Note: the PDK is modified. The flow below ran on IHP SG13G2 with a modified .lib file, in which the cells' delays, pin capacitances and power were randomly rescaled. The results are therefore not those of the original IHP SG13G2. The other PDK files (.lef, .gds, wire RC) are unchanged.

$ cat src/rtl/fetch_stage_pkg.sv
// Shared constants and types for the LEGv8 instruction-fetch stage.
package fetch_stage_pkg;

    localparam int WORDSIZE_DEF    = 64;
    localparam int INSTRSIZE_DEF   = 32;
    localparam int COUNTERSIZE_DEF = 3;
    localparam int PC_INCR         = 4;

    localparam logic [INSTRSIZE_DEF-1:0] BUBBLE_INSTR = 32'h0;

    // The fill counter only distinguishes "still counting" from "saturated".
    typedef enum logic {
        MODE_RUN    = 1'b0,
        MODE_FILLED = 1'b1
    } fill_mode_e;

endpackage

$ cat src/rtl/fetch_stage_if.sv
// Fetch-stage bus: hazard/redirect inputs, instruction memory port and IF/ID outputs.
interface fetch_stage_if
    import fetch_stage_pkg::*;
#(
    parameter int WORDSIZE    = WORDSIZE_DEF,
    parameter int INSTRSIZE   = INSTRSIZE_DEF,
    parameter int COUNTERSIZE = COUNTERSIZE_DEF
);
    logic                   stall;
    logic                   branch_taken;
    logic [WORDSIZE-1:0]    branch_target;
    logic [INSTRSIZE-1:0]   imem_data;
    logic [WORDSIZE-1:0]    imem_addr;
    logic [WORDSIZE-1:0]    ifid_pc;
    logic [INSTRSIZE-1:0]   ifid_instr;
    logic                   ifid_valid;
    logic [COUNTERSIZE-1:0] stage;

    modport slave (
        input  stall, branch_taken, branch_target, imem_data,
        output imem_addr, ifid_pc, ifid_instr, ifid_valid, stage
    );

    modport master (
        output stall, branch_taken, branch_target, imem_data,
        input  imem_addr, ifid_pc, ifid_instr, ifid_valid, stage
    );

endinterface

$ cat src/rtl/fetch_stage_pc_reg.sv
// Program counter: sequential +4, word-aligned branch redirect, stall hold.
module fetch_stage_pc_reg
    import fetch_stage_pkg::*;
#(
    parameter int                  WORDSIZE = WORDSIZE_DEF,
    parameter logic [WORDSIZE-1:0] RESET_PC = '0
) (
    input  logic                clk,
    input  logic                reset,
    input  logic                stall,
    input  logic                branch_taken,
    input  logic [WORDSIZE-1:0] branch_target,
    output logic [WORDSIZE-1:0] pc
);

    localparam logic [WORDSIZE-1:0] INCR = WORDSIZE'(PC_INCR);

    logic [WORDSIZE-1:0] pc_p0;

    // Redirect outranks stall: the stalled instruction is on the wrong path.
    always_ff @(posedge clk or posedge reset) begin
        if (reset) begin
            pc_p0 <= RESET_PC;
        end else if (branch_taken) begin
            pc_p0 <= {branch_target[WORDSIZE-1:2], 2'b00};
        end else if (!stall) begin
            pc_p0 <= pc_p0 + INCR;
        end
    end

    assign pc = pc_p0;

endmodule

$ cat src/rtl/fetch_stage.sv
// LEGv8 instruction fetch: PC sequencing, IF/ID pipeline register, fill counter.
module fetch_stage
    import fetch_stage_pkg::*;
#(
    parameter int                  WORDSIZE    = WORDSIZE_DEF,
    parameter int                  INSTRSIZE   = INSTRSIZE_DEF,
    parameter int                  COUNTERSIZE = COUNTERSIZE_DEF,
    parameter logic [WORDSIZE-1:0] RESET_PC    = '0
) (
    input  logic          clk,
    input  logic          reset,
    fetch_stage_if.slave  bus
);

    localparam logic [COUNTERSIZE-1:0] STAGE_MAX = '1;

    logic [WORDSIZE-1:0]    pc_p0;
    logic [WORDSIZE-1:0]    ifid_pc_p1;
    logic [INSTRSIZE-1:0]   ifid_instr_p1;
    logic                   vld_p1;
    logic [COUNTERSIZE-1:0] stage_q;
    fill_mode_e             mode_q;

    fetch_stage_pc_reg #(
        .WORDSIZE (WORDSIZE),
        .RESET_PC (RESET_PC)
    ) u_pc_reg (
        .clk           (clk),
        .reset         (reset),
        .stall         (bus.stall),
        .branch_taken  (bus.branch_taken),
        .branch_target (bus.branch_target),
        .pc            (pc_p0)
    );

    assign bus.imem_addr = pc_p0;

    // IF -> ID boundary
    always_ff @(posedge clk or posedge reset) begin
        if (reset) begin
            ifid_pc_p1    <= '0;
            ifid_instr_p1 <= INSTRSIZE'(BUBBLE_INSTR);
            vld_p1        <= 1'b0;
        end else if (bus.branch_taken) begin
            ifid_pc_p1    <= '0;
            ifid_instr_p1 <= INSTRSIZE'(BUBBLE_INSTR);
            vld_p1        <= 1'b0;
        end else if (!bus.stall) begin
            ifid_pc_p1    <= pc_p0;
            ifid_instr_p1 <= bus.imem_data;
            vld_p1        <= 1'b1;
        end
    end

    // Fill counter runs free of stall/redirect and parks at its maximum.
    always_ff @(posedge clk or posedge reset) begin
        if (reset) begin
            stage_q <= '0;
            mode_q  <= MODE_RUN;
        end else if (mode_q == MODE_RUN) begin
            stage_q <= stage_q + COUNTERSIZE'(1);
            if (stage_q == STAGE_MAX - COUNTERSIZE'(1)) begin
                mode_q <= MODE_FILLED;
            end
        end
    end

    assign bus.ifid_pc    = ifid_pc_p1;
    assign bus.ifid_instr = ifid_instr_p1;
    assign bus.ifid_valid = vld_p1;
    assign bus.stage      = stage_q;

endmodule

$ cat src/flat_wrapper.sv
// flat-port wrapper written by rule: the top's interface ports become plain ports
module fetch_stage_flat import fetch_stage_pkg::*;
#(
    parameter int                  WORDSIZE    = WORDSIZE_DEF,
    parameter int                  INSTRSIZE   = INSTRSIZE_DEF,
    parameter int                  COUNTERSIZE = COUNTERSIZE_DEF,
    parameter logic [WORDSIZE-1:0] RESET_PC    = '0
)
  (clk, reset, bus_stall, bus_branch_taken, bus_branch_target, bus_imem_data, bus_imem_addr, bus_ifid_pc, bus_ifid_instr, bus_ifid_valid, bus_stage);
  fetch_stage_if #(.WORDSIZE(WORDSIZE), .INSTRSIZE(INSTRSIZE), .COUNTERSIZE(COUNTERSIZE)) bus_i ();
  input  logic clk;
  input  logic reset;
  input wire logic [$bits(bus_i.stall)-1:0] bus_stall;
  input wire logic [$bits(bus_i.branch_taken)-1:0] bus_branch_taken;
  input wire logic [$bits(bus_i.branch_target)-1:0] bus_branch_target;
  input wire logic [$bits(bus_i.imem_data)-1:0] bus_imem_data;
  output wire logic [$bits(bus_i.imem_addr)-1:0] bus_imem_addr;
  output wire logic [$bits(bus_i.ifid_pc)-1:0] bus_ifid_pc;
  output wire logic [$bits(bus_i.ifid_instr)-1:0] bus_ifid_instr;
  output wire logic [$bits(bus_i.ifid_valid)-1:0] bus_ifid_valid;
  output wire logic [$bits(bus_i.stage)-1:0] bus_stage;
  assign bus_i.stall = bus_stall;
  assign bus_i.branch_taken = bus_branch_taken;
  assign bus_i.branch_target = bus_branch_target;
  assign bus_i.imem_data = bus_imem_data;
  assign bus_imem_addr = bus_i.imem_addr;
  assign bus_ifid_pc = bus_i.ifid_pc;
  assign bus_ifid_instr = bus_i.ifid_instr;
  assign bus_ifid_valid = bus_i.ifid_valid;
  assign bus_stage = bus_i.stage;
  fetch_stage #(.WORDSIZE(WORDSIZE), .INSTRSIZE(INSTRSIZE), .COUNTERSIZE(COUNTERSIZE), .RESET_PC(RESET_PC)) u_core (.clk(clk), .reset(reset), .bus(bus_i));
endmodule
$ cat config.mk
export PLATFORM = ihp-sg13g2
export DESIGN_NAME = fetch_stage_flat
export DESIGN_NICKNAME = d
export VERILOG_FILES = /design/src/rtl/fetch_stage_pkg.sv /design/src/rtl/fetch_stage_if.sv /design/src/rtl/fetch_stage_pc_reg.sv /design/src/rtl/fetch_stage.sv /design/src/flat_wrapper.sv
export SDC_FILE = /design/constraint.sdc
export NUM_CORES = 1
export LEC_CHECK = 0
export BUFFER_PORTS_ARGS = -buffer_cell sg13g2_buf_2
export CORE_AREA = 35 35 198 233
export DETAILED_ROUTE_END_ITERATION = 7
export DIE_AREA = 0 0 233 268
export LIB_FILES = /design/modified/sg13g2_stdcell_typ_1p20V_25C.lib
export PLACE_DENSITY = 0.83
export SLEW_MARGIN = 20
export SYNTH_ARGS = -nofsm -noshare
export SYNTH_HDL_FRONTEND = slang
export SYNTH_SLANG_ARGS = --single-unit
$ cat constraint.sdc
create_clock -name clk -period 10 [get_ports clk]
set_input_delay 1.5 -clock clk [delete_from_list [all_inputs] [get_ports clk]]
set_output_delay 1.5 -clock clk [all_outputs]
set_load 0.02 [all_outputs]
$ cat ihp-sg13g2_excerpts/config.mk
# Some lines of ihp-sg13g2/config.mk
# A value set with ?= is a default, which the design's own settings replace.
export DONT_USE_CELLS += \
sg13g2_lgcp_1 \
sg13g2_sighold \
sg13g2_slgcp_1 \
sg13g2_dfrbp_2
export MIN_ROUTING_LAYER    ?= Metal2
export MAX_ROUTING_LAYER    ?= Metal5
$ cat ihp-sg13g2_excerpts/tech.lef
# Some lines of ihp-sg13g2/lef/sg13g2_tech.lef
LAYER Metal2
  TYPE ROUTING ;
  DIRECTION VERTICAL ;
  PITCH 0.48 ;
  WIDTH 0.20 ;
END Metal2
LAYER Metal3
  TYPE ROUTING ;
  DIRECTION HORIZONTAL ;
  PITCH 0.42 ;
  WIDTH 0.20 ;
END Metal3
LAYER Metal4
  TYPE ROUTING ;
  DIRECTION VERTICAL ;
  PITCH 0.48 ;
  WIDTH 0.20 ;
END Metal4
LAYER Metal5
  TYPE ROUTING ;
  DIRECTION HORIZONTAL ;
  PITCH 0.42 ;
  WIDTH 0.20 ;
END Metal5
# Some lines of ihp-sg13g2/lef/sg13g2_stdcell.lef
SITE CoreSite
  CLASS CORE ;
  SIZE 0.48 BY 3.78 ;
END CoreSite
$ cat ihp-sg13g2_excerpts/setRC.tcl
# Some lines of ihp-sg13g2/setRC.tcl
# kohm/um and pF/um, for estimates until the routed wires are extracted.
set_layer_rc -layer Metal2 -resistance 2.53519E-03 -capacitance 1.69121E-04
set_layer_rc -layer Metal3 -resistance 1.54329E-03 -capacitance 1.82832E-04
set_layer_rc -layer Metal4 -resistance 6.31424E-04 -capacitance 1.66454E-04
set_layer_rc -layer Metal5 -resistance 6.84051E-04 -capacitance 8.57431E-05
set_wire_rc -signal -resistance 2.07259E-03 -capacitance 1.73072E-04
set_wire_rc -clock -resistance 2.48603E-03 -capacitance 1.44812E-04
$ cat ihp-sg13g2_excerpts/modified/cells.lib
/* Modified .lib (not the original IHP SG13G2 values) */
/* Excerpt of the modified library that the flow read. It holds, for a selection of cell families,
   the type with the most total area after synthesis of the first run. It also covers part of the
   worst setup path after layout of the first run. Some of that path's arcs have their delay table,
   with only the index points near the path's slews and loads. The other tables are samples, cut to
   their first index points. Other cells, attributes and tables are omitted. */
/* /design/modified/sg13g2_stdcell_typ_1p20V_25C.lib (modified) */
library (sg13g2_stdcell_typ_1p20V_25C) {
  delay_model : table_lookup;
  capacitive_load_unit (1,pf);
  leakage_power_unit : "1pW";
  time_unit : "1ns";
  voltage_unit : "1V";
  nom_voltage : 1.2;
  power_lut_template (POWER_7x7ds1) {
    variable_1 : input_transition_time;
    variable_2 : total_output_net_capacitance;
  }
  lu_table_template (TIMING_DELAY_7x7ds1) {
    variable_1 : input_net_transition;
    variable_2 : total_output_net_capacitance;
  }
  power_lut_template (passive_POWER_7x1ds1) {
    variable_1 : input_transition_time;
  }
  cell (sg13g2_a21oi_1) {
    area : 9.072;
    cell_leakage_power : 114.477;
    pin (Y) {
      direction : "output";
      function : "!((A1*A2)+B1)";
      timing () {
        related_pin : "A2";
        timing_sense : negative_unate;
        timing_type : combinational;
        cell_fall (TIMING_DELAY_7x7ds1) {
          index_1 ("0.0186, 0.0966");
          index_2 ("0.001, 0.0234");
          values ( \
            "0.0703995, 0.222571", \
            "0.116766, 0.282689" \
          );
        }
      }
      internal_power () {
        related_pin : "B1";
        rise_power (POWER_7x7ds1) {
          index_1 ("0.0186, 0.0966");
          index_2 ("0.001, 0.0234, 0.039");
          values ( \
            "0.0020284, 0.00243311, 0.00239577", \
            "0.00197463, 0.00220801, 0.00225145" \
          );
        }
      }
    }
    pin (A1) {
      direction : "input";
      capacitance : 0.00322489;
      rise_capacitance : 0.00319493;
      fall_capacitance : 0.00325485;
    }
    pin (A2) {
      direction : "input";
      capacitance : 0.00326295;
      rise_capacitance : 0.00331253;
      fall_capacitance : 0.00321338;
    }
    pin (B1) {
      direction : "input";
      capacitance : 0.00307977;
      rise_capacitance : 0.00315522;
      fall_capacitance : 0.00300434;
    }
  }
  cell (sg13g2_and2_1) {
    area : 9.072;
    cell_leakage_power : 125.225;
    pin (X) {
      direction : "output";
      function : "(A*B)";
      timing () {
        related_pin : "A";
        timing_sense : positive_unate;
        timing_type : combinational;
        cell_rise (TIMING_DELAY_7x7ds1) {
          index_1 ("0.0186, 0.0966, 0.174");
          index_2 ("0.001, 0.0234, 0.039");
          values ( \
            "0.121324, 0.2472, 0.327177", \
            "0.180232, 0.307888, 0.387726", \
            "0.218888, 0.348057, 0.428308" \
          );
        }
      }
    }
    pin (A) {
      direction : "input";
      capacitance : 0.00312735;
      rise_capacitance : 0.00312958;
      fall_capacitance : 0.00312511;
    }
    pin (B) {
      direction : "input";
      capacitance : 0.00311943;
      rise_capacitance : 0.00318508;
      fall_capacitance : 0.00305377;
    }
  }
  cell (sg13g2_buf_1) {
    area : 7.2576;
    cell_leakage_power : 169.888;
    pin (X) {
      direction : "output";
      function : "A";
      timing () {
        related_pin : "A";
        timing_sense : positive_unate;
        timing_type : combinational;
        cell_rise (TIMING_DELAY_7x7ds1) {
          index_1 ("0.0186, 0.0966, 0.174, 0.3294");
          index_2 ("0.0234, 0.039");
          values ( \
            "0.209873, 0.289182", \
            "0.271595, 0.351032", \
            "0.310818, 0.390104", \
            "0.368921, 0.448059" \
          );
        }
      }
    }
    pin (A) {
      direction : "input";
      capacitance : 0.00212759;
      rise_capacitance : 0.00215517;
      fall_capacitance : 0.00210001;
    }
  }
  cell (sg13g2_buf_2) {
    area : 9.072;
    pin (X) {
      direction : "output";
      function : "A";
      timing () {
        related_pin : "A";
        timing_sense : positive_unate;
        timing_type : combinational;
        cell_rise (TIMING_DELAY_7x7ds1) {
          index_1 ("0.0186, 0.0966");
          index_2 ("0.001, 0.0468");
          values ( \
            "0.102044, 0.229688", \
            "0.170185, 0.299796" \
          );
        }
      }
    }
    pin (A) {
      direction : "input";
      capacitance : 0.0024621;
      rise_capacitance : 0.00250322;
      fall_capacitance : 0.00242099;
    }
  }
  cell (sg13g2_dfrbpq_1) {
    area : 48.9888;
    cell_leakage_power : 781.089;
    pin (Q) {
      direction : "output";
      function : "IQ";
      timing () {
        related_pin : "CLK";
        timing_sense : non_unate;
        timing_type : rising_edge;
        cell_rise (TIMING_DELAY_7x7ds1) {
          index_1 ("0.0186, 0.0966, 0.174");
          index_2 ("0.001, 0.0234, 0.039");
          values ( \
            "0.225089, 0.319041, 0.381416", \
            "0.279192, 0.373971, 0.436513", \
            "0.316155, 0.41076, 0.473286" \
          );
        }
      }
    }
    pin (CLK) {
      direction : "input";
      capacitance : 0.00357289;
      rise_capacitance : 0.00383046;
      fall_capacitance : 0.00327238;
      internal_power () {
        rise_power (passive_POWER_7x1ds1) {
          index_1 ("0.0186, 0.0966, 0.174");
          values ( \
            "0.00740136, 0.00714254, 0.00716022" \
          );
        }
      }
    }
    pin (D) {
      direction : "input";
      capacitance : 0.00183131;
      rise_capacitance : 0.00181829;
      fall_capacitance : 0.00184434;
    }
    pin (RESET_B) {
      direction : "input";
      capacitance : 0.00656179;
      rise_capacitance : 0.0065746;
      fall_capacitance : 0.00655111;
    }
    ff (IQ,IQN) {
      clear : "RESET_B'";
      clocked_on : "CLK";
      next_state : "D";
    }
  }
  cell (sg13g2_inv_1) {
    area : 5.4432;
    cell_leakage_power : 61.7431;
    pin (Y) {
      direction : "output";
      function : "!(A)";
      timing () {
        related_pin : "A";
        timing_sense : negative_unate;
        timing_type : combinational;
        cell_rise (TIMING_DELAY_7x7ds1) {
          index_1 ("0.0186, 0.0966, 0.174");
          index_2 ("0.001, 0.0234");
          values ( \
            "0.0427746, 0.176586", \
            "0.0828535, 0.264948", \
            "0.102875, 0.334942" \
          );
        }
      }
    }
    pin (A) {
      direction : "input";
      capacitance : 0.00321154;
      rise_capacitance : 0.0032695;
      fall_capacitance : 0.0031536;
    }
  }
  cell (sg13g2_nand2_1) {
    area : 7.2576;
    cell_leakage_power : 83.683;
    pin (Y) {
      direction : "output";
      function : "!(A*B)";
      internal_power () {
        related_pin : "B";
        rise_power (POWER_7x7ds1) {
          index_1 ("0.0186, 0.0966, 0.174");
          index_2 ("0.001, 0.0234");
          values ( \
            "0.00178388, 0.0019188", \
            "0.00164437, 0.00179431", \
            "0.00175076, 0.00173792" \
          );
        }
      }
    }
    pin (A) {
      direction : "input";
      capacitance : 0.00363627;
      rise_capacitance : 0.00368883;
      fall_capacitance : 0.00358372;
    }
    pin (B) {
      direction : "input";
      capacitance : 0.00375243;
      rise_capacitance : 0.003901;
      fall_capacitance : 0.00360385;
    }
  }
  cell (sg13g2_nand2b_1) {
    area : 9.072;
    pin (Y) {
      direction : "output";
      function : "!(!A_N*B)";
      timing () {
        related_pin : "A_N";
        timing_sense : positive_unate;
        timing_type : combinational;
        cell_rise (TIMING_DELAY_7x7ds1) {
          index_1 ("0.174, 0.3294, 0.6408");
          index_2 ("0.001, 0.0234");
          values ( \
            "0.161842, 0.263147", \
            "0.206892, 0.311602", \
            "0.267762, 0.381894" \
          );
        }
      }
    }
    pin (A_N) {
      direction : "input";
      capacitance : 0.00282515;
      rise_capacitance : 0.00286285;
      fall_capacitance : 0.00278745;
    }
    pin (B) {
      direction : "input";
      capacitance : 0.00381197;
      rise_capacitance : 0.00396107;
      fall_capacitance : 0.00366287;
    }
  }
  cell (sg13g2_nor2b_1) {
    area : 9.072;
    cell_leakage_power : 181.059;
    pin (Y) {
      direction : "output";
      function : "!(A+!B_N)";
      timing () {
        related_pin : "A";
        timing_sense : negative_unate;
        timing_type : combinational;
        cell_rise (TIMING_DELAY_7x7ds1) {
          index_1 ("0.0186, 0.0966");
          index_2 ("0.001, 0.0234, 0.039");
          values ( \
            "0.0434461, 0.206748, 0.317655", \
            "0.0716525, 0.250133, 0.361181" \
          );
        }
      }
    }
    pin (A) {
      direction : "input";
      capacitance : 0.00344971;
      rise_capacitance : 0.00353691;
      fall_capacitance : 0.0033625;
    }
    pin (B_N) {
      direction : "input";
      capacitance : 0.0026738;
      rise_capacitance : 0.00270943;
      fall_capacitance : 0.00263817;
    }
  }
  cell (sg13g2_o21ai_1) {
    area : 9.072;
    cell_leakage_power : 202.624;
    pin (Y) {
      direction : "output";
      function : "!((A1+A2)*B1)";
      timing () {
        related_pin : "A1";
        timing_sense : negative_unate;
        timing_type : combinational;
        cell_rise (TIMING_DELAY_7x7ds1) {
          index_1 ("0.0186, 0.0966, 0.174");
          index_2 ("0.001, 0.0234, 0.039");
          values ( \
            "0.0715204, 0.239281, 0.354153", \
            "0.102023, 0.273954, 0.389129", \
            "0.121856, 0.303629, 0.419225" \
          );
        }
      }
    }
    pin (A1) {
      direction : "input";
      capacitance : 0.00343898;
      rise_capacitance : 0.00353346;
      fall_capacitance : 0.0033445;
    }
    pin (A2) {
      direction : "input";
      capacitance : 0.00340741;
      rise_capacitance : 0.00359809;
      fall_capacitance : 0.00321673;
    }
    pin (B1) {
      direction : "input";
      capacitance : 0.00327382;
      rise_capacitance : 0.00336561;
      fall_capacitance : 0.00318203;
    }
  }
  cell (sg13g2_or4_1) {
    area : 14.5152;
    cell_leakage_power : 145.208;
    pin (X) {
      direction : "output";
      function : "(A+B+C+D)";
      timing () {
        related_pin : "A";
        timing_sense : positive_unate;
        timing_type : combinational;
        cell_rise (TIMING_DELAY_7x7ds1) {
          index_1 ("0.0186, 0.0966, 0.174");
          index_2 ("0.001, 0.0234, 0.039");
          values ( \
            "0.0749805, 0.152282, 0.201327", \
            "0.122799, 0.199931, 0.248993", \
            "0.155843, 0.234345, 0.283229" \
          );
        }
      }
    }
    pin (A) {
      direction : "input";
      capacitance : 0.00258785;
      rise_capacitance : 0.00260102;
      fall_capacitance : 0.00257468;
    }
    pin (B) {
      direction : "input";
      capacitance : 0.00249715;
      rise_capacitance : 0.00253225;
      fall_capacitance : 0.00246206;
    }
    pin (C) {
      direction : "input";
      capacitance : 0.00246439;
      rise_capacitance : 0.00251537;
      fall_capacitance : 0.00241342;
    }
    pin (D) {
      direction : "input";
      capacitance : 0.00238229;
      rise_capacitance : 0.00248657;
      fall_capacitance : 0.00227801;
    }
  }
  cell (sg13g2_tielo) {
    area : 7.2576;
    cell_leakage_power : 83.3011;
    pin (L_LO) {
      direction : "output";
      function : "0";
    }
  }
  cell (sg13g2_xor2_1) {
    area : 14.5152;
    cell_leakage_power : 184.817;
    pin (X) {
      direction : "output";
      function : "(A^B)";
      timing () {
        related_pin : "A";
        timing_sense : non_unate;
        timing_type : combinational;
        cell_rise (TIMING_DELAY_7x7ds1) {
          index_1 ("0.0186, 0.0966, 0.174");
          index_2 ("0.001, 0.0234");
          values ( \
            "0.0939619, 0.305067", \
            "0.139743, 0.358027", \
            "0.16776, 0.402608" \
          );
        }
      }
    }
    pin (A) {
      direction : "input";
      capacitance : 0.00706668;
      rise_capacitance : 0.00715079;
      fall_capacitance : 0.00698256;
    }
    pin (B) {
      direction : "input";
      capacitance : 0.0063168;
      rise_capacitance : 0.00641663;
      fall_capacitance : 0.00621697;
    }
  }
}
Results with the modified .lib:
The excerpt's cells in the synthesized netlist of the first run
- instances and area (cell type ; count ; area (sq um)):
    dfrbpq_1 ; 162 ; 7936.2
    nand2_1 ; 168 ; 1219.3
    nand2b_1 ; 96 ; 870.9
    a21oi_1 ; 95 ; 861.8
    o21ai_1 ; 58 ; 526.2
    buf_1 ; 59 ; 428.2
    xor2_1 ; 29 ; 420.9
    or4_1 ; 13 ; 188.7
    nor2b_1 ; 19 ; 172.4
    buf_2 ; 13 ; 117.9
    inv_1 ; 14 ; 76.2
    and2_1 ; 7 ; 63.5
    tielo ; 1 ; 7.3
    types not in the excerpt (18) ; 173 ; 2136.9
    all cells ; 907 ; 15026.4

Worst setup path after layout of the first run, arc by arc
With extracted wires. A load is pins plus wire; the timer also models wire resistance, so a delay can differ from the table's value at that load.
- kind: input to register
- arrival at the input port: 1.5000 ns
- arcs (cell type ; arc ; transitions ; wire delay to the input (ns) ; input slew (ns) ; fanout ; load capacitance (pF) ; cell delay (ns)):
    buf_2 ; A->X ; rise->rise ; 0.0001 ; 0.0002 ; 2 ; 0.0072 ; 0.1031
    buf_1 ; A->X ; rise->rise ; 0.0000 ; 0.0462 ; 8 ; 0.0359 ; 0.2950
    buf_1 ; A->X ; rise->rise ; 0.0005 ; 0.2760 ; 7 ; 0.0326 ; 0.3957
    buf_1 ; A->X ; rise->rise ; 0.0002 ; 0.2543 ; 8 ; 0.0369 ; 0.4090
    buf_1 ; A->X ; rise->rise ; 0.0009 ; 0.2851 ; 6 ; 0.0245 ; 0.3575
    buf_1 ; A->X ; rise->rise ; 0.0002 ; 0.1956 ; 6 ; 0.0270 ; 0.3371
    buf_1 ; A->X ; rise->rise ; 0.0002 ; 0.2127 ; 8 ; 0.0338 ; 0.3781
    buf_1 ; A->X ; rise->rise ; 0.0002 ; 0.2621 ; 7 ; 0.0297 ; 0.3755
    buf_1 ; A->X ; rise->rise ; 0.0005 ; 0.2329 ; 8 ; 0.0390 ; 0.4113
    buf_1 ; A->X ; rise->rise ; 0.0002 ; 0.2994 ; 8 ; 0.0354 ; 0.4183
    nand2b_1 ; A_N->Y ; rise->rise ; 0.0001 ; 0.2740 ; 1 ; 0.0060 ; 0.2139
    a21oi_1 ; A2->Y ; rise->fall ; 0.0001 ; 0.0672 ; 1 ; 0.0038 ; 0.1190
- data arrival time: 5.3170 ns
- required time: 10.5357 ns
- path slack: 5.2187 ns

Results with the modified .lib:
==> results of run 1 <==
-- cell families (layout without fill, tap and decap cells) --
| kind of cell | Yosys count | count (layout) | synth area share (%) |
|---|---|---|---|
| flip-flops | 162 | 162 | 52.8 |
| AO/OA/AOI/OAI | 165 | 165 | 10.1 |
| other | 1 | 2 | 0.0483 |
| XOR/XNOR | 43 | 43 | 4.15 |
| AND/OR/NAND/NOR | 433 | 433 | 25.9 |
| buffers and inverters | 103 | 430 | 6.98 |
-- area by class of cell --
type                    instances  share of cell area (%)
inverters                      14                   0.407
flip-flops and latches        162                    42.4
multi-input cells             641                    32.2
tie cells                       2                  0.0776
repair buffers                365                    16.7
clock buffers                  51                    8.19
-- cell usage after synthesis (all sizes together) --
cell type / n
nand2: 169
buf: 89
a21oi: 95
nor3: 10
xnor2: 14
nor2: 9
or2: 3
and4: 3
inv: 14
nand3: 52
tielo: 1
and3: 3
a22oi: 12
nand4: 31
nor4: 11
and2: 7
nor2b: 19
xor2: 29
nand2b: 96
dfrbpq: 162
nand3b: 3
o21ai: 58
or4: 17
-- through the flow --
stage | worst slack, ps | utilization [%] | instances | cell area (um2)
after CTS | 5320 | 59.7 | 1235 | 18700
after floorplan | 364 | - | 908 | 15000
after global placement | 4610 | 54.8 | 1184 | 17200
after global routing | 4900 | 59.7 | 1235 | 18700
final | 5220 | 59.7 | 1235 | 18700
after detailed placement | 4560 | 54.8 | 1184 | 17200
-- routing by layer --
metal   GRT usage (%)  up-vias  wire length, um
Metal1              -     3844                -
Metal2           19.9     3584            20500
Metal4          0.488        4             1590
Metal5              0        -               17
Metal3           13.0      243            18000
-- final timing paths --
path,start,end,slack [ps],depth (start not counted)
setup / recovery,bus_stall,u_core.bus.ifid_instr[7],5220,12
hold / removal,u_core.mode_q,u_core.bus.stage[0],470,1
setup reg to reg,u_core.u_pc_reg.pc[18],u_core.u_pc_reg.pc[51],6550,6
hold reg to reg,u_core.mode_q,u_core.bus.stage[0],470,1
max in group asynchronous,reset,u_core.u_pc_reg.pc[48],5900,7
min in group asynchronous,reset,u_core.bus.ifid_instr[5],1350,2
-- critical path, stage by stage --
cell and delay, ps:
buf_2 100, buf_1 300, buf_1 400, buf_1 410, buf_1 360, buf_1 340
buf_1 380, buf_1 380, buf_1 410, buf_1 420, nand2b_1 210, a21oi_1 120
-- sequential cells by signal, summed over array words and instances (netlist names) --
register,flops
u_core.bus.ifid_pc,63
u_core.u_pc_reg.pc,62
u_core.bus.ifid_instr,32
u_core.bus.stage,3
u_core.bus.ifid_valid,1
u_core.mode_q,1
-- power by group --
part	internal, mW	total (mW)	switching [mW]
Clock	0.336	0.567	0.230
Sequential	0.615	0.652	0.0371
Combinational	0.0535	0.162	0.108
Total	1.00	1.38	0.375
==> out/metrics.yaml, run 1 <==
routing:
  vias: 7675
  wl_per_cell_um: 32.4
  post_drt_via_cell_ratio: 6.21
  wirelength_mm: 40.1
  drt_pass1_iterations: 4
  drc: 0
  dr.first_iter.drc_count: 589
  ant_nets: 0
logic_synthesis:
  synth_area_um2: 15000
  netlist-cell-type-count: 31
  yosys.area.top_type: "dfrbpq_1"
  yosysTopAreaCellShare_pct: 52.8
  ys_top_cells_by_area: "dfrbpq_1 53%, nand2_1 8.1%, nand2b_1 5.8%"
  synthCells: 907
  yosysSeqAreaShare_pct: 52.8
  yosysWarnings: 1
  synth-seq-cells: 162
  syn_area_per_cell_um2: 16.6
sta:
  worst_pin_slew_ps: 818
  setup_viol: 0
  drv_fanout: 1
  tns_ps: 0
  relSlewSlack_pct: 67.4
  whs_ps: 468
  grt_setup_unrepaired: "false"
  hold_viol_final: 0
  finClkSkew_ps: 8.64
  finalCriticalPeriod_ps: 4780
  final-max-slew-violation-count: 0
  period_share_pct: 47.8
  max_freq_mhz: 209
clock_tree:
  cts_setup_buffers: 0
  cts_tree: "built"
  numCtsBuffers: 49
  cts-resized-gates: 0
  path_clk_slew_ps: 50
  cts_hold_buf: 0
  htree_levels: 5
  cts_buffer_depth: 3
  cts.sinks: 162
  cts-root-buf: "buf_8"
  clkLatencyLatePin_ps: 740
flow_run:
  maxCapViolations: 0
floorplanning:
  floorplan.initialDensity_pct: 47.9
  die_h_um: 268
  design.core.area_um2: 31400
  num_rows: 51
  dieArea_um2: 62400
  tap_cells: 0
  ioPinCount: 264
  dieWidth_um: 233
final_layout:
  final_common_cell: "buf_2"
  regArea_um2: 7940
  n_antenna_cell: 0
  fin_nets: 1335
  drive_gt1_share_pct: 26.1
  final_cell_mix: "259 x buf_2, 168 x nand2_1, 162 x dfrbpq_1"
  area_growth_pct: 24.5
  multi_input_area_um2: 6030
  fill_cells: 1627
global_routing:
  grt_pass1_vias: 7482
  grt_pass1_wl_mm: 57.8
  antenna_found_initial: 0
  grt_max_degree: 17
  grtUsageTotal_pct: 8.18
  overflow: 0
place:
  portBuffers: 259
  dp_hpwl_mm: 32.5
  gp_congestion: 0.579
pwr:
  ir_drop_mv: 0.969
  leakagePower_nw: 1320
  fin_total_pwr_mw: 1.38
  powerDensity_nw_per_um2: 73.8
critical_path:
  crit_path_end_kind: "flip-flop"
  critPathArrivalTime_ps: 5320
  crit_path_max_fanout: 8
  crit_type: "in -> reg"
  setup.worst_path.start_class: "primary input"
  crit_required_ps: 10540
outcome:
  status: "complete, but fails checks"
  violations: "max-fanout violations"
min_path:
  hold_path.class: "reg -> reg"
Note: power is estimated with default switching activity, not from simulation.
==> run 2, diff against run 1 <==
--- a/config.mk
+++ b/config.mk
@@ -5,10 +5,11 @@
 export SDC_FILE = /design/constraint.sdc
 export NUM_CORES = 1
 export LEC_CHECK = 0
+export ABC_AREA = 1
 export BUFFER_PORTS_ARGS = -buffer_cell sg13g2_buf_2
-export CORE_AREA = 35 35 198 233
+export CORE_AREA = 35 35 197 232
 export DETAILED_ROUTE_END_ITERATION = 7
-export DIE_AREA = 0 0 233 268
+export DIE_AREA = 0 0 232 267
 export LIB_FILES = /design/modified/sg13g2_stdcell_typ_1p20V_25C.lib
 export PLACE_DENSITY = 0.83
 export SLEW_MARGIN = 20
==> constraint.sdc (replaced) <==
create_clock -name clk -period 4.05 [get_ports clk]
set_input_delay 0.6075 -clock clk [delete_from_list [all_inputs] [get_ports clk]]
set_output_delay 0.6075 -clock clk [all_outputs]
set_load 0.02 [all_outputs]
Results with the modified .lib:
==> run 2 against run 1 <==
- clock power up 150%
- sequential cell count unchanged
- hold slack worse by 320 ps
- the run ends with max-fanout violations, negative setup slack unresolved
- count of clock-buffer cells in the layout unchanged
- clock skew up 0.91 ps
- highest routed layer unchanged
- critical path type is now reg -> reg
- cell count up 13%
==> out/metrics.yaml, run 2 <==
outcome:
  status: "complete, but fails checks"
  violations: "max-fanout violations, negative setup slack"
logic_synthesis:
  synth_area_um2: 14800  # -1.4%
  synth_xor_area_share_pct: 0.882  # -3.3 points
  yosysSeqAreaShare_pct: 53.6  # +0.75 points
  syn_area_per_cell_um2: 15.4  # -6.9%
  synth_compound_area_share_pct: 14.5  # +4.4 points
  synth_flop_cell: "dfrbpq_1"
  yosysWarnings: 1  # unchanged
  synthCells: 961  # +6.0%
  ys_top_cells_by_count: "162 x dfrbpq_1, 125 x nand2_1, 120 x inv_1"
  ys_top_cells_by_area: "dfrbpq_1 54%, o21ai_1 7.0%, nand2_1 6.1%"
  muxShareOfSynthArea_pct: 1.59  # +1.6 points
  yosysMostFrequentCell: "dfrbpq_1"
  yosys.area.top_type: "dfrbpq_1"
  synth_comb_area_leader: "simple AND/OR/NAND/NOR gates"
  synthSimpleGateAreaFrac_pct: 21.3  # -4.6 points
  synth-seq-cells: 162  # unchanged
  netlist-cell-type-count: 30  # -3.2%
  yosysTopAreaCellShare_pct: 53.6  # +0.75 points
final_layout:
  area_growth_pct: 33.6
  final_cell_mix: "272 x buf_2, 169 x buf_1, 158 x dfrbpq_1"
  final_common_cell: "buf_2"
  largest_reg_flops: 63  # unchanged
  postLayoutCoreUtil_pct: 63.5  # +3.8 points
  fill_cells: 1564  # -3.9%
  drive_gt1_share_pct: 27.2  # +1.1 points
  fin_nets: 1497  # +12%
  n_antenna_cell: 0  # unchanged
routing:
  drt_pass1_iterations: 5  # +1
  wirelength_mm: 45.7  # +14%
  drc: 0  # unchanged
  post_drt_via_cell_ratio: 6.24  # +0.42%
  wl_per_cell_um: 32.7  # +0.80%
  ant_nets: 0  # unchanged
  vias: 8718  # +14%
  dr.first_iter.drc_count: 680  # +15%
critical_path:
  crit_required_ps: 4590  # -5950 ps
  timing.rr.end: "u_core.u_pc_reg.pc[57]"
  setup.worst_path.start_class: "flip-flop"
  rr_worst_depth: 21  # +15
  crit_path_max_fanout: 3  # -5
  crit_type: "reg -> reg"
  crit_path_end_kind: "flip-flop"
  critPathArrivalTime_ps: 4720  # -600 ps
  r2r_slack_ps: -130  # -6680 ps
  reg2reg_from: "u_core.u_pc_reg.pc[3]"
sta:
  final-max-slew-violation-count: 0  # unchanged
  hold_viol_final: 0  # unchanged
  relSlewSlack_pct: 78.8  # +11 points
  period_share_pct: 103
  worst_pin_slew_ps: 532  # -286 ps
  drv_fanout: 1  # unchanged
  max_freq_mhz: 239
  finClkSkew_ps: 9.55  # +0.914 ps
  finalWorstSetupSlack_ps: -129  # -5350 ps
  finalCriticalPeriod_ps: 4180
  setup_viol: 8  # +8
  tns_ps: -600  # -600 ps
  grt_setup_unrepaired: "true"
min_path:
  hold_path.class: "in -> reg"
  min_path_cells: 3  # +2
  hold_start: "bus_imem_data[7]"
  hold_end: "u_core.bus.ifid_instr[7]"
global_routing:
  antenna_found_initial: 0  # unchanged
  overflow: 0  # unchanged
  grt_pass1_wl_mm: 64.6  # +12%
  grt_pass1_vias: 8311  # +11%
  grtUsageTotal_pct: 9.24  # +1.1 points
  grt_max_degree: 17  # unchanged
place:
  dp_hpwl_mm: 35.9  # +11%
  gp_congestion: 0.561  # -3.2%
  portBuffers: 259  # unchanged
floorplanning:
  ioPinCount: 264  # unchanged
  floorplan.initialDensity_pct: 47.5  # -0.39 points
  die_h_um: 267  # -0.37%
  num_rows: 51  # unchanged
  tap_cells: 0  # unchanged
  dieArea_um2: 61900  # -0.80%
  design.core.area_um2: 31200  # -0.59%
  dieWidth_um: 232  # -0.43%
clock_tree:
  path_clk_slew_ps: 60  # about the same
  clkLatencyLatePin_ps: 740  # about the same
  cts_buffer_depth: 3  # unchanged
  numCtsBuffers: 49  # unchanged
  htree_levels: 5  # unchanged
  cts-root-buf: "buf_8"
  cts.sinks: 162  # unchanged
  cts_tree: "built"
pwr:
  leakagePower_nw: 1230  # -6.8%
  powerDensity_nw_per_um2: 179  # +140%
  ir_drop_mv: 6.25  # +540%
flow_run:
  maxCapViolations: 0  # unchanged
==> run 2: changes by cell type in the layout (fill, tap and decap cells not counted), moves of 23 or more <==
cell | before | now
a21o_1 | 0 | 23
a21oi_1 | 95 | 33
buf_1 | 106 | 169
inv_1 | 14 | 115
nand2_1 | 168 | 124
nand2b_1 | 96 | 6
nor2_1 | 9 | 82
nor3_1 | 8 | 45
o21ai_1 | 58 | 114
xor2_1 | 29 | 1
==> run 2: worst max path at each step <==
stage                          start                      to  slack, ps  cells after the start
3_5_place_dp   u_core.u_pc_reg.pc[5]  u_core.u_pc_reg.pc[46]       -160                     17
4_1_cts        u_core.u_pc_reg.pc[5]  u_core.u_pc_reg.pc[58]        -70                     15
2_1_floorplan  u_core.u_pc_reg.pc[2]  u_core.u_pc_reg.pc[61]        160                     17
5_1_grt        u_core.u_pc_reg.pc[3]  u_core.u_pc_reg.pc[63]       -510                     21
6_report       u_core.u_pc_reg.pc[3]  u_core.u_pc_reg.pc[57]       -130                     21
3_3_place_gp   u_core.u_pc_reg.pc[5]  u_core.u_pc_reg.pc[61]         30                     17
==> run 2: cell families after synthesis <==
family	Yosys count
compound gates	214
mux	13
flops	162
other cells	1
buf+inv	185
xor+xnor	9
simple gates	377
==> run 2: layout make-up <==
class | instances | area (um2) | area share, %
inverters | 126 | 720 | 3.64
tie cells | 2 | 14.5 | 0.0733
clock buffers | 51 | 1530 | 7.74
flip-flops and latches | 162 | 7940 | 40.1
multi-input cells | 613 | 5850 | 29.5
repair buffers | 443 | 3740 | 18.9
==> run 2: repair_timing <==
item	4_1_cts	5_1_grt
setup endpoints to repair	11	30
gates resized for setup	1	43
hold buffers	0	0
setup buffers	47	33
pin swaps	8	34
==> run 2: worst max-delay path, stage by stage, from the launching register on <==
cell and delay (ps):
dfrbpq_2 290, nand2_2 110, nor3_2 130, nand3_1 190, buf_2 250, nor3_2 150
nand3_1 260, buf_1 250, nor3_2 160, nand4_1 180, buf_2 250, nor2b_2 90
nand3_1 170, buf_2 240, nor3_2 170, nand2_2 140, nor2_2 180, buf_8 220
nand3_1 180, o21ai_1 150, a21oi_1 90, a21oi_1 130
==> run 2: stage by stage <==
step	setup slack [ps]	hold slack [ps]	area (um2)	instances	power [mW]
2_1_floorplan	158	419	14800	962	1.92
5_1_grt	-508	96.2	19800	1397	3.68
3_3_place_gp	29.5	403	17600	1281	2.12
6_report	-129	150	19800	1397	3.55
3_5_place_dp	-156	404	17600	1281	2.14
4_1_cts	-67.2	117	19400	1379	3.54
==> run 2: report_power, final <==
part	total, mW	switching, mW	internal, mW
clock	1.41	0.576	0.830
sequential	1.62	0.0788	1.54
combinational	0.522	0.375	0.147
total	3.55	1.03	2.52
==> run 2: routing by layer <==
layer / vias to the layer above / wire length [um] / global-route usage (%)
Metal1: 4200 / - / -
Metal2: 4090 / 23800 / 23.9
Metal3: 425 / 18500 / 13.4
Metal4: 3 / 3320 / 0.811
Metal5: - / 14 / 0
